===== config.mk =====
export PLATFORM = ihp-sg13g2
export DESIGN_NAME = mem_arbiter
export DESIGN_NICKNAME = d
export VERILOG_FILES = /design/src/rtl/mem_arbiter.sv
export SDC_FILE = /design/constraint.sdc
export NUM_CORES = 1
export LEC_CHECK = 0
export ABC_CLOCK_PERIOD_IN_PS = 1100
export BUFFER_PORTS_ARGS = -buffer_cell sg13g2_buf_2
export CORE_AREA = 20 20 188 191
export CTS_CLUSTER_DIAMETER = 40
export DETAILED_ROUTE_END_ITERATION = 8
export DIE_AREA = 0 0 208 211
export PLACE_DENSITY = 0.56
export SYNTH_ARGS = -nofsm -noshare
export SYNTH_HDL_FRONTEND = slang
export SYNTH_SLANG_ARGS = --single-unit

===== constraint.sdc =====
create_clock -name clock -period 1.1 [get_ports clock]
set_clock_uncertainty 0.1 [all_clocks]
set_input_delay 0.055 -clock clock [delete_from_list [all_inputs] [get_ports clock]]
set_output_delay 0.055 -clock clock [all_outputs]
set_load 0.02 [all_outputs]

===== src/rtl/mem_arbiter.sv =====
// rtl/mem_arbiter.sv - two-master round-robin memory arbiter with ack-timeout watchdog
module mem_arbiter #(
    parameter int ADDR_WIDTH = 64,
    parameter int DATA_WIDTH = 64,
    parameter int BYTE_NUM   = DATA_WIDTH / 8,
    parameter int TIMEOUT    = 255
) (
    input  logic                  clock,
    input  logic                  reset_n,
    input  logic                  m0_rd_en,
    input  logic                  m0_wr_en,
    input  logic [BYTE_NUM-1:0]   m0_byte_en,
    input  logic [ADDR_WIDTH-1:0] m0_addr,
    input  logic [DATA_WIDTH-1:0] m0_wr_data,
    output logic [DATA_WIDTH-1:0] m0_rd_data,
    output logic                  m0_ack,
    output logic                  m0_err,
    input  logic                  m1_rd_en,
    input  logic                  m1_wr_en,
    input  logic [BYTE_NUM-1:0]   m1_byte_en,
    input  logic [ADDR_WIDTH-1:0] m1_addr,
    input  logic [DATA_WIDTH-1:0] m1_wr_data,
    output logic [DATA_WIDTH-1:0] m1_rd_data,
    output logic                  m1_ack,
    output logic                  m1_err,
    output logic                  mem_rd_en,
    output logic                  mem_wr_en,
    output logic [BYTE_NUM-1:0]   mem_byte_en,
    output logic [ADDR_WIDTH-1:0] mem_addr,
    output logic [DATA_WIDTH-1:0] mem_wr_data,
    input  logic [DATA_WIDTH-1:0] mem_rd_data,
    input  logic                  mem_ack
);

    // Counter only ever reaches TIMEOUT-1 before the grant is released.
    localparam int CW = $clog2(TIMEOUT + 1);
    localparam logic [CW-1:0] CNT_LAST = CW'(TIMEOUT - 1);

    typedef enum logic [1:0] {IDLE, GRANT0, GRANT1} state_t;

    state_t          state_q, state_d;
    logic            last_grant_q, last_grant_d;
    logic [CW-1:0]   cnt_q, cnt_d;

    logic req0, req1, granted, sel1, req_g, complete, timeout_hit;

    // Decode the grant and the two ways a grant can finish with an ack.
    always_comb begin
        req0        = m0_rd_en | m0_wr_en;
        req1        = m1_rd_en | m1_wr_en;
        granted     = (state_q == GRANT0) || (state_q == GRANT1);
        sel1        = (state_q == GRANT1);
        req_g       = sel1 ? req1 : req0;
        complete    = granted && req_g && mem_ack;
        timeout_hit = granted && req_g && !mem_ack && (cnt_q == CNT_LAST);
    end

    // Slave port mux: granted master drives the bus, write beats read, watchdog kills enables.
    always_comb begin
        mem_rd_en   = 1'b0;
        mem_wr_en   = 1'b0;
        mem_byte_en = '0;
        mem_addr    = '0;
        mem_wr_data = '0;
        if (granted) begin
            mem_byte_en = sel1 ? m1_byte_en : m0_byte_en;
            mem_addr    = sel1 ? m1_addr    : m0_addr;
            mem_wr_data = sel1 ? m1_wr_data : m0_wr_data;
            mem_wr_en   = sel1 ? m1_wr_en   : m0_wr_en;
            mem_rd_en   = (sel1 ? m1_rd_en : m0_rd_en) & ~mem_wr_en;
            if (timeout_hit) begin
                mem_rd_en = 1'b0;
                mem_wr_en = 1'b0;
            end
        end
    end

    // Completion signalling back to the masters; only the owner ever sees ack or data.
    always_comb begin
        m0_ack     = (state_q == GRANT0) && (complete || timeout_hit);
        m1_ack     = (state_q == GRANT1) && (complete || timeout_hit);
        m0_err     = (state_q == GRANT0) && timeout_hit;
        m1_err     = (state_q == GRANT1) && timeout_hit;
        m0_rd_data = ((state_q == GRANT0) && complete) ? mem_rd_data : '0;
        m1_rd_data = ((state_q == GRANT1) && complete) ? mem_rd_data : '0;
    end

    // Round-robin arbitration in IDLE; grant held until ack, abort or timeout.
    always_comb begin
        state_d      = state_q;
        last_grant_d = last_grant_q;
        cnt_d        = cnt_q;
        case (state_q)
            IDLE: begin
                cnt_d = '0;
                if (req0 && (!req1 || last_grant_q)) begin
                    state_d      = GRANT0;
                    last_grant_d = 1'b0;
                end else if (req1) begin
                    state_d      = GRANT1;
                    last_grant_d = 1'b1;
                end
            end
            GRANT0, GRANT1: begin
                if (!req_g || mem_ack || timeout_hit) begin
                    state_d = IDLE;
                    cnt_d   = '0;
                end else begin
                    cnt_d = cnt_q + CW'(1);
                end
            end
            default: begin
                state_d = IDLE;
                cnt_d   = '0;
            end
        endcase
    end

    // State, round-robin pointer and watchdog counter registers.
    always_ff @(posedge clock or negedge reset_n) begin
        if (!reset_n) begin
            state_q      <= IDLE;
            last_grant_q <= 1'b1;
            cnt_q        <= '0;
        end else begin
            state_q      <= state_d;
            last_grant_q <= last_grant_d;
            cnt_q        <= cnt_d;
        end
    end

endmodule

==> out/qor.yml, run 1 <==
postPlaceCellArea_um2: 11410
die_area_um2: 43890
grt_max_degree: 9
std_cell_rows: 44
yosysTopAreaCell: "a22oi_1"
die_y_um: 211
crit_family: "simple AND/OR/NAND/NOR gates"
finalHoldViolCount: 0
cts_tree: "built"
pin_count: 613
yosys_warnings: 1
critPathBufInv: 3
avgSynthCellArea_um2: 10.07
synthFlopType: "dfrbpq_1"
syn_to_final_growth_pct: 198.9
max_freq_ghz: 0.7887
critPathArrivalTime_ps: 1110
root_buffer: "buf_8"
fill_cells: 1463
worst_pin_slew_ps: 211.3
start_util: 0.1893
regArea_um2: 546.1
drv_fanout: 0
stdcell_count: 1205
setup_viol: 269
ant_nets: 0
avgRoutedWirePerCell_um: 38.16
dp_hpwl_mm: 37.11
max_cap_violations: 0
ys_seq_area_frac: 0.1023
layout-drive-gt1-share: 0.6465
crit_chain: "nor2b_2 -> nand2_2 -> nor2_2 -> buf_8 -> buf_8 -> and2_1 -> buf_8"
synth.distinct_cells: 34
period_share: 1.153
setup_ws_ps: -168.0
clockBufferDepth: 2
wl_mm: 45.98
cts.sinks: 11
initialDrtViolationCount: 384
clk_latency_ps: 120
startpoint_type: "flip-flop"
grt_overflow_total: 0
n_antenna_cell: 0
criticalPathCategory: "flip-flop to output port"
cp_max_fo: 8
die_x_um: 208
multi_input_area_um2: 3420
syn_area_um2: 5274
crit_path_end_kind: "output port"
grt_pass1_wl_mm: 58.90
first_pass_iters: 5
hp-class: "input port to async pin"
crit_top_cell: "buf_8"
outcome: "finished with violations"
synth_seq_cells: 11
power.leakage_nw: 1019
coreArea_um2: 27860
slew_violations: 0
cellPowerDensity_nw_per_um2: 777.0
route.vias.total: 6381
ir_drop_mv: 13.73
postLayoutCellArea_um2: 15760
synth.area.top_cells: "a22oi_1, and2_1, inv_1"
dp_cells: 1185
rsz0062_at_grt: "yes"
port_buffers: 612
synth_cells: 524
tapCellCount: 0
gr-usage-all-layers: 0.1260
relSlewSlack: 0.9157
cp_slowest_cell: "dfrbpq_1"
gp_congestion: 0.7062
violations: "setup timing"
final.min_clock_period_ps: 1268
finalPower_mw: 12.25
max_stage_delay_ps: 190
nNetsFinal: 1549
htree_num_levels: 1
cts_made_buffers: 3
required_ps: 940
grt_pass1_vias: 6344
via_per_inst: 5.295
tns_ps: -25380
grt_antenna_before_repair: 0
path_clk_slew_ps: 30
drcViolationCount: 0
synth_fp_nets: 867
synth_top_area_frac: 0.2862
==> layout make-up <==
type | instances | share of cell area
multi-input combinational | 325 | 0.2170
clock inverter | 1 | 0.0003453
timing repair buffer | 725 | 0.6948
inverter | 140 | 0.04880
sequential | 11 | 0.03465
clock buffer | 3 | 0.004489
==> layer usage <==
layer	wire [um]	GRT usage	up-vias	share of wire
Metal3	22640	0.2168	277	0.49
Metal1	-	-	3075	-
Metal5	0	0	-	0
Metal4	2357	0.005986	0	0.051
Metal2	20990	0.2879	3029	0.46
==> registers in the layout, indices dropped and copies added, names as in the netlist <==
signal        cells
cnt_q             8
state_q           2
last_grant_q      1
==> cell usage after synthesis (2+ instances only) <==
| library cell | instances |
|---|---|
| inv_1 | 140 |
| a22oi_1 | 139 |
| and2_1 | 131 |
| buf_2 | 27 |
| buf_8 | 15 |
| nor2_1 | 13 |
| dfrbpq_1 | 11 |
| nand2_1 | 5 |
| a21oi_1 | 3 |
| buf_4 | 3 |
| nor2b_1 | 3 |
| xnor2_1 | 3 |
| buf_1 | 2 |
| nand2_2 | 2 |
| nand3b_1 | 2 |
| nand4_1 | 2 |
| nor2_2 | 2 |
| nor3_1 | 2 |
| o21ai_1 | 2 |
| or2_1 | 2 |
| xor2_1 | 2 |
==> through the flow <==
stage | util | hold slack, ps | setup WS [ps]
detailed placement | 0.4095 | 190.6 | -87.93
global route | 0.5658 | 64.09 | -232.1
CTS | 0.5386 | 57.38 | -108.4
global placement | 0.4095 | 189.4 | -66.39
floorplan | - | 52.01 | 57.87
finish | 0.5658 | 61.03 | -168.0
==> what timing repair did <==
item	CTS	global route
pin swaps	156	35
hold buffers	0	0
resized for setup	270	114
setup endpoints to repair	270	280
hold endpoints to repair	0	0
setup buffers	17	10
==> layout by cell type (no fill, tap or decap), types with 6 or more instances in the layout <==
| master | instances |
|---|---|
| buf_2 | 430 |
| a22oi_1 | 139 |
| buf_16 | 30 |
| dfrbpq_1 | 7 |
| inv_1 | 137 |
| nor2_2 | 9 |
| nor2_1 | 6 |
| buf_8 | 231 |
| and2_2 | 53 |
| and2_1 | 78 |
| buf_1 | 31 |
| buf_4 | 6 |
==> kinds of logic after synthesis <==
kind of cell / share of synthesized area
simple gates: 0.3027
compound gates: 0.3000
flops: 0.1023
mux: 0.003443
xor+xnor: 0.01377
buf+inv: 0.2779
==> final timing paths <==
check,depth (start not counted),start,endpoint,slack (ps)
setup / recovery,7,state_q[1]$_DFFE_PN0P_,m1_rd_data[60],-170
hold / removal,1,reset_n,cnt_q[0]$_DFF_PN0_,60
setup reg to reg,8,state_q[1]$_DFFE_PN0P_,state_q[1]$_DFFE_PN0P_,-110
hold reg to reg,2,cnt_q[1]$_DFF_PN0_,cnt_q[1]$_DFF_PN0_,220
max in group asynchronous,2,reset_n,cnt_q[2]$_DFF_PN0_,580
min in group clock,4,mem_ack,cnt_q[7]$_DFF_PN0_,160
==> power breakdown <==
group | internal, mW | switching (mW) | total (mW)
Combinational | 6.39 | 4.89 | 11.3
Sequential | 0.635 | 0.0295 | 0.664
Clock | 0.203 | 0.0986 | 0.303
Total | 7.23 | 5.02 | 12.2
Note: power is estimated with default switching activity, not from simulation.
==> inputs of run 2 (changes only) <==
ABC_AREA = 1   (was not set)
CORE_AREA = 20 20 191 194   (was 20 20 188 191)
DIE_AREA = 0 0 211 214   (was 0 0 208 211)
PLACE_DENSITY = 0.6   (was 0.56)
==> run 2 against run 1 <==
Effect of this change:
- the flow still finishes with violations (setup timing)
- clock-buffer cell count stayed put
- cell count grew 21%
- final area increased by 3.1%
- register-to-register slack lost 40 ps
- first-iteration DRC count rose by 20%
- setup slack got worse by 150 ps
- maximum frequency fell by 10%
- power shrank 13%
- synthesized cell count rose by 41%
- sequential share of layout area is 0.12 points lower
- critical endpoint is now m1_rd_data[23]
- largest cell class unchanged
==> out/qor.yml, run 2 <==
startpoint_type: "flip-flop"
grt_antenna_before_repair: 0  # unchanged
required_ps: 940  # about the same
yosysTopAreaCell: "o21ai_1"
reg2reg_slack_ps: -150  # -40 ps
cp_max_fo: 7  # -1
stdcell_count: 1457  # +21%
violations: "setup timing"
coreArea_um2: 28990  # +4.0%
power.leakage_nw: 1016  # -0.27%
cts.sinks: 11  # unchanged
layout-drive-gt1-share: 0.6122  # -0.03426
endpoint: "m1_rd_data[23]"
metal4_length_mm: 2.624  # +11%
cts_tree: "built"
r2r_start: "state_q[0]$_DFFE_PN0P_"
clockBufferDepth: 2  # unchanged
finalHoldViolCount: 0  # unchanged
r2r_cells: 14  # +6
synthFlopType: "dfrbpq_1"
ys_seq_area_frac: 0.08101  # -0.02125
die_area_um2: 45150  # +2.9%
die_y_um: 214  # +1.4%
tapCellCount: 0  # unchanged
synth_fp_nets: 1080  # +25%
max_freq_ghz: 0.7066  # -10%
wl_metal2_mm: 22.76  # +8.4%
synth_top_area_frac: 0.1896  # -0.09660
critPathArrivalTime_ps: 1260  # +150 ps
postPlaceCellArea_um2: 12780  # +12%
avgSynthCellArea_um2: 9.025  # -10%
port_buffers: 612  # unchanged
synth_cells: 737  # +41%
clk_latency_ps: 130  # about the same
path_clk_slew_ps: 30  # about the same
r2r_end: "state_q[1]$_DFFE_PN0P_"
cellPowerDensity_nw_per_um2: 654.2  # -16%
nNetsFinal: 1801  # +16%
route.vias.total: 7315  # +15%
synthTopCellsByCount: "inv_1, nand2_1, o21ai_1"
layout_commonest_cell: "buf_2"
yosys_warnings: 1  # unchanged
cts_hold_buffers: 0  # unchanged
hp-class: "input port to async pin"
dp_hpwl_mm: 36.08  # -2.8%
dp_cells: 1414  # +19%
avgRoutedWirePerCell_um: 31.33  # -18%
drv_fanout: 0  # unchanged
startpoint: "state_q[0]$_DFFE_PN0P_"
grt_overflow_total: 0  # unchanged
slew_violations: 0  # unchanged
final_cell_mix: "buf_2, inv_1, o21ai_1, nand2_1, nor2_2"
max_cap_violations: 0  # unchanged
top_register: "cnt_q"
std_cell_rows: 45  # +2.3%
initialDrtViolationCount: 460  # +20%
drcViolationCount: 0  # unchanged
synth.distinct_cells: 20  # -41%
n_antenna_cell: 0  # unchanged
reg.largest.list: "cnt_q (8), state_q (2), last_grant_q (1)"
final.min_clock_period_ps: 1415  # +147.2 ps
dr_wl_metal3_mm: 20.27  # -10%
setup_viol: 271  # +0.74%
wl_mm: 45.65  # -0.72%
synth.most_common_cell: "inv_1"
cts_made_buffers: 3  # unchanged
rsz0062_at_grt: "yes"
grt_pass1_vias: 6607  # +4.1%
period_share: 1.287  # +0.1338
ir_drop_mv: 17.30  # +26%
die_x_um: 211  # +1.4%
setup_ws_ps: -315.2  # -147.2 ps
gr-usage-all-layers: 0.1145  # -0.01152
pin_count: 613  # unchanged
syn_to_final_growth_pct: 144.2
outcome: "finished with violations"
relSlewSlack: 0.9336  # +0.01790
grt_pass1_wl_mm: 56.13  # -4.7%
synth_seq_cells: 11  # unchanged
syn_area_um2: 6652  # +26%
crit_path_end_kind: "output port"
gp_congestion: 0.6752  # -4.4%
start_util: 0.2295  # +0.04018
worst_pin_slew_ps: 166.4  # -44.88 ps
grt_max_degree: 9  # unchanged
synth.area.top_cells: "o21ai_1, inv_1, nor2_2"
first_pass_iters: 5  # unchanged
htree_num_levels: 1  # unchanged
postLayoutCellArea_um2: 16240  # +3.1%
root_buffer: "buf_8"
ant_nets: 0  # unchanged
criticalPathCategory: "flip-flop to output port"
via_per_inst: 5.021  # -5.2%
largest_reg_flops: 8  # unchanged
## run 2: changes by cell type in the layout (fill, tap and decap cells not counted), sizes merged, moves of 3 or more
cell | previous run | this run
nand2 | 7 | 154
a22oi | 139 | 0
o21ai | 2 | 139
nor2 | 15 | 149
and2 | 131 | 0
inv | 141 | 215
buf | 728 | 765
nand3 | 1 | 7
nand2b | 2 | 5
nor2b | 4 | 1
## run 2: how the worst min path moves through the flow
stage          slack [ps]          startpoint                 end
2_1_floorplan          50             reset_n  cnt_q[0]$_DFF_PN0_
3_3_place_gp          170  cnt_q[0]$_DFF_PN0_  cnt_q[0]$_DFF_PN0_
3_5_place_dp          180  cnt_q[0]$_DFF_PN0_  cnt_q[0]$_DFF_PN0_
4_1_cts                50             reset_n  cnt_q[6]$_DFF_PN0_
5_1_grt                60             reset_n  cnt_q[6]$_DFF_PN0_
6_report               60             reset_n  cnt_q[6]$_DFF_PN0_
## run 2: area by class of cell
type / instances / area (um2)
Clock inverter: 1 / 5.443
Sequential cell: 11 / 542.5
Timing Repair Buffer: 762 / 10160
Clock buffer: 3 / 70.76
Inverter: 214 / 1188
Fill cell: 1568 / 12740
Multi-Input combinational cell: 466 / 4282
## run 2: power breakdown
group,switching (mW),internal (mW)
clock network,0.102,0.204
registers,0.0332,0.639
logic,4.78,4.87
## run 2: worst max-delay path, cell delays in order, from the launching register on
cell,delay [ps]
dfrbpq_2,200
buf_1,80
nand2_2,70
nor2_2,60
nor2_2,50
inv_4,30
nand3_1,80
buf_4,110
buf_16,90
buf_16,80
buf_16,70
nor2_2,80
buf_2,120
## run 2: what timing repair did
item                       in CTS  in global routing
setup endpoints to repair     269                280
pin swaps                      34                 41
setup buffers                  34                 17
resized for setup             188                111
## run 2: logic make-up after synthesis
| logic type | after synthesis | synth area share |
|---|---|---|
| AND/OR/NAND/NOR | 318 | 0.4089 |
| buffers and inverters | 260 | 0.3041 |
| AO/OA/AOI/OAI | 143 | 0.1950 |
| flip-flops | 11 | 0.08101 |
| XOR/XNOR | 5 | 0.01091 |
## run 2: stage by stage
step	setup WS, ps	utilization	hold slack, ps	power [mW]	TNS [ps]
floorplan	56.08	-	52.01	4.247	0
global placement	-72.64	0.4406	171.7	7.891	-3047
detailed placement	-99.31	0.4409	182.8	7.891	-5484
CTS	-192.9	0.5204	54.63	9.934	-28430
global route	-353.6	0.5604	60.73	11.13	-57280
finish	-315.2	0.5604	60.73	10.63	-42120
## run 2: routing by layer
| metal | track usage | up-vias | share of wire |
|---|---|---|---|
| Metal5 | 0 | - | 0.000066 |
| Metal4 | 0.003382 | 2 | 0.057 |
| Metal3 | 0.1871 | 319 | 0.44 |
| Metal2 | 0.2787 | 3421 | 0.50 |
| Metal1 | - | 3573 | - |
==> inputs of run 3 (changes only) <==
BUFFER_PORTS_ARGS = not set   (was -buffer_cell sg13g2_buf_2)
CORE_AREA = 20 20 190 193   (was 20 20 191 194)
DIE_AREA = 0 0 210 213   (was 0 0 211 214)
DONT_BUFFER_PORTS = 1   (was not set)
PLACE_DENSITY = 0.34   (was 0.6)
==> run 3 against run 2 <==
Effect of this change:
- non-clock buffer count decreased by 513
- power decreased by 19%
- critical endpoint is now mem_wr_data[0]
- sequential share of layout area increased by 2.3 points
- register-to-register slack better by 110 ps
- clock-buffer cell count did not move
- the run still ends with setup timing unresolved
- flip-flop and latch count stayed put
- critical path depth decreased by 3
- highest routed layer unchanged
- wire length shrank 29%
- global-route usage is 2.5 points lower
- maximum frequency grew 13%
==> out/qor.yml, run 3 (synthesis results as in run 2) <==
layout_commonest_cell: "inv_1"
die_x_um: 210  # -0.47%
setup_ws_ps: -156.4  # +158.8 ps
critPathArrivalTime_ps: 1100  # -160 ps
violations: "setup timing"
std_cell_rows: 45  # unchanged
r2r_start: "state_q[0]$_DFFE_PN0P_"
outcome: "finished with violations"
die_y_um: 213  # -0.47%
ant_nets: 0  # unchanged
cts.sinks: 11  # unchanged
ir_drop_mv: 16.88  # -2.4%
largest_reg_flops: 8  # unchanged
initialDrtViolationCount: 318  # -31%
finalHoldViolCount: 0  # unchanged
syn_to_final_growth_pct: 43.48
required_ps: 940  # about the same
hold_path_depth: 4
reg.largest.list: "cnt_q (8), state_q (2), last_grant_q (1)"
criticalPathCategory: "flip-flop to output port"
top_register: "cnt_q"
grt_antenna_before_repair: 0  # unchanged
wl_metal2_mm: 15.65  # -31%
dr_wl_metal3_mm: 16.15  # -20%
hold_start: "mem_ack"
multi_input_area_um2: 4119  # -3.8%
grt_pass1_vias: 4905  # -26%
start_util: 0.2308  # +0.001300
via_per_inst: 5.232  # +4.2%
clk_latency_ps: 120  # about the same
endpoint: "mem_wr_data[0]"
pin_count: 613  # unchanged
relSlewSlack: 0.8771  # -0.05655
layout-drive-gt1-share: 0.3517  # -0.2605
avgRoutedWirePerCell_um: 34.53  # +10%
n_antenna_cell: 0  # unchanged
regArea_um2: 542.5  # unchanged
dp_hpwl_mm: 30.14  # -16%
fill_cells: 1969  # +26%
die_area_um2: 44730  # -0.94%
finalPower_mw: 8.607  # -19%
period_share: 1.142  # -0.1444
metal4_length_um: 780  # -70%
crit_path_end_kind: "output port"
r2r_cells: 10  # -4
wl_mm: 32.60  # -29%
rsz0062_at_grt: "yes"
clockBufferDepth: 2  # unchanged
startpoint: "state_q[1]$_DFFE_PN0P_"
port_buffers: 0  # -100%
cellPowerDensity_nw_per_um2: 901.9  # +38%
htree_num_levels: 1  # unchanged
grt_max_degree: 12  # +3
hp-class: "input port to flip-flop"
nNetsFinal: 1288  # -28%
setup_viol: 276  # +1.8%
gr-usage-all-layers: 0.08949  # -0.02502
power.leakage_nw: 1276  # +26%
gp_congestion: 0.7276  # +7.8%
tapCellCount: 0  # unchanged
worst_pin_slew_ps: 308.2  # +141.8 ps
cp_max_fo: 8  # +1
startpoint_type: "flip-flop"
path_clk_slew_ps: 30  # about the same
cts_tree: "built"
route.vias.total: 4939  # -32%
grt_pass1_wl_mm: 43.51  # -22%
r2r_end: "cnt_q[5]$_DFF_PN0_"
grt_overflow_total: 0  # unchanged
final_cell_mix: "inv_1, nand2_1, o21ai_1, buf_2, nor2_2"
coreArea_um2: 28820  # -0.56%
drv_fanout: 0  # unchanged
drcViolationCount: 0  # unchanged
final.min_clock_period_ps: 1256  # -158.8 ps
slew_violations: 0  # unchanged
place_ws_ps: -261.7  # -162.4 ps
first_pass_iters: 4  # -1
max_freq_ghz: 0.7959  # +13%
max_cap_violations: 0  # unchanged
reg2reg_slack_ps: -40  # +110 ps
cts_made_buffers: 3  # unchanged
root_buffer: "buf_8"
run 3: critical path, cell delays in order, from the launching register on:
cell      delay [ps]
dfrbpq_2         190
inv_2             30
nand2_2           50
buf_2             90
buf_8             80
buf_16            90
buf_8             80
buf_16            70
buf_16            70
o21ai_1          230
run 3: worst min path at each step:
stage	end	slack (ps)
finish	cnt_q[4]$_DFF_PN0_	80
global route	cnt_q[4]$_DFF_PN0_	100
CTS	cnt_q[2]$_DFF_PN0_	90
detailed placement	cnt_q[7]$_DFF_PN0_	60
global placement	cnt_q[7]$_DFF_PN0_	60
floorplan	cnt_q[0]$_DFF_PN0_	50
run 3: layout make-up:
type,count,share of cell area
sequential,11,0.05684
multi-input combinational,466,0.4316
clock inverter,1,0.0005703
timing repair buffer,249,0.3797
clock buffer,3,0.007414
inverter,214,0.1240
run 3: timing repair:
action / 4_1_cts / 5_1_grt
hold endpoints to repair: 11 / 0
pin swaps: 25 / 31
setup endpoints to repair: 269 / 271
setup buffers: 2 / 11
hold buffers: 1 / 0
resized for setup: 84 / 43
run 3: layer usage:
layer	share of wire	vias to the layer above	GRT usage
Metal1	-	2542	-
Metal4	0.024	4	0
Metal2	0.48	2270	0.2069
Metal3	0.50	123	0.1562
Metal5	0.00040	-	0
run 3: per-stage QoR:
step                  util  std cells  hold WS, ps  instance area (um2)  setup TNS [ps]
finish              0.3311        944        78.85                 9544          -25870
floorplan                -        737        52.01                 6652               0
CTS                 0.3124        934        86.34                 9003          -29640
detailed placement  0.2858        927        60.60                 8237          -27530
global route        0.3311        944        103.6                 9544          -46210
global placement    0.2856        926        60.04                 8230           -2994
run 3: power by group:
| group | internal (mW) | total [mW] | switching, mW |
|---|---|---|---|
| Combinational | 3.50 | 7.64 | 4.14 |
| Clock | 0.203 | 0.303 | 0.0987 |
| Sequential | 0.639 | 0.669 | 0.0299 |
| Total | 4.34 | 8.61 | 4.27 |
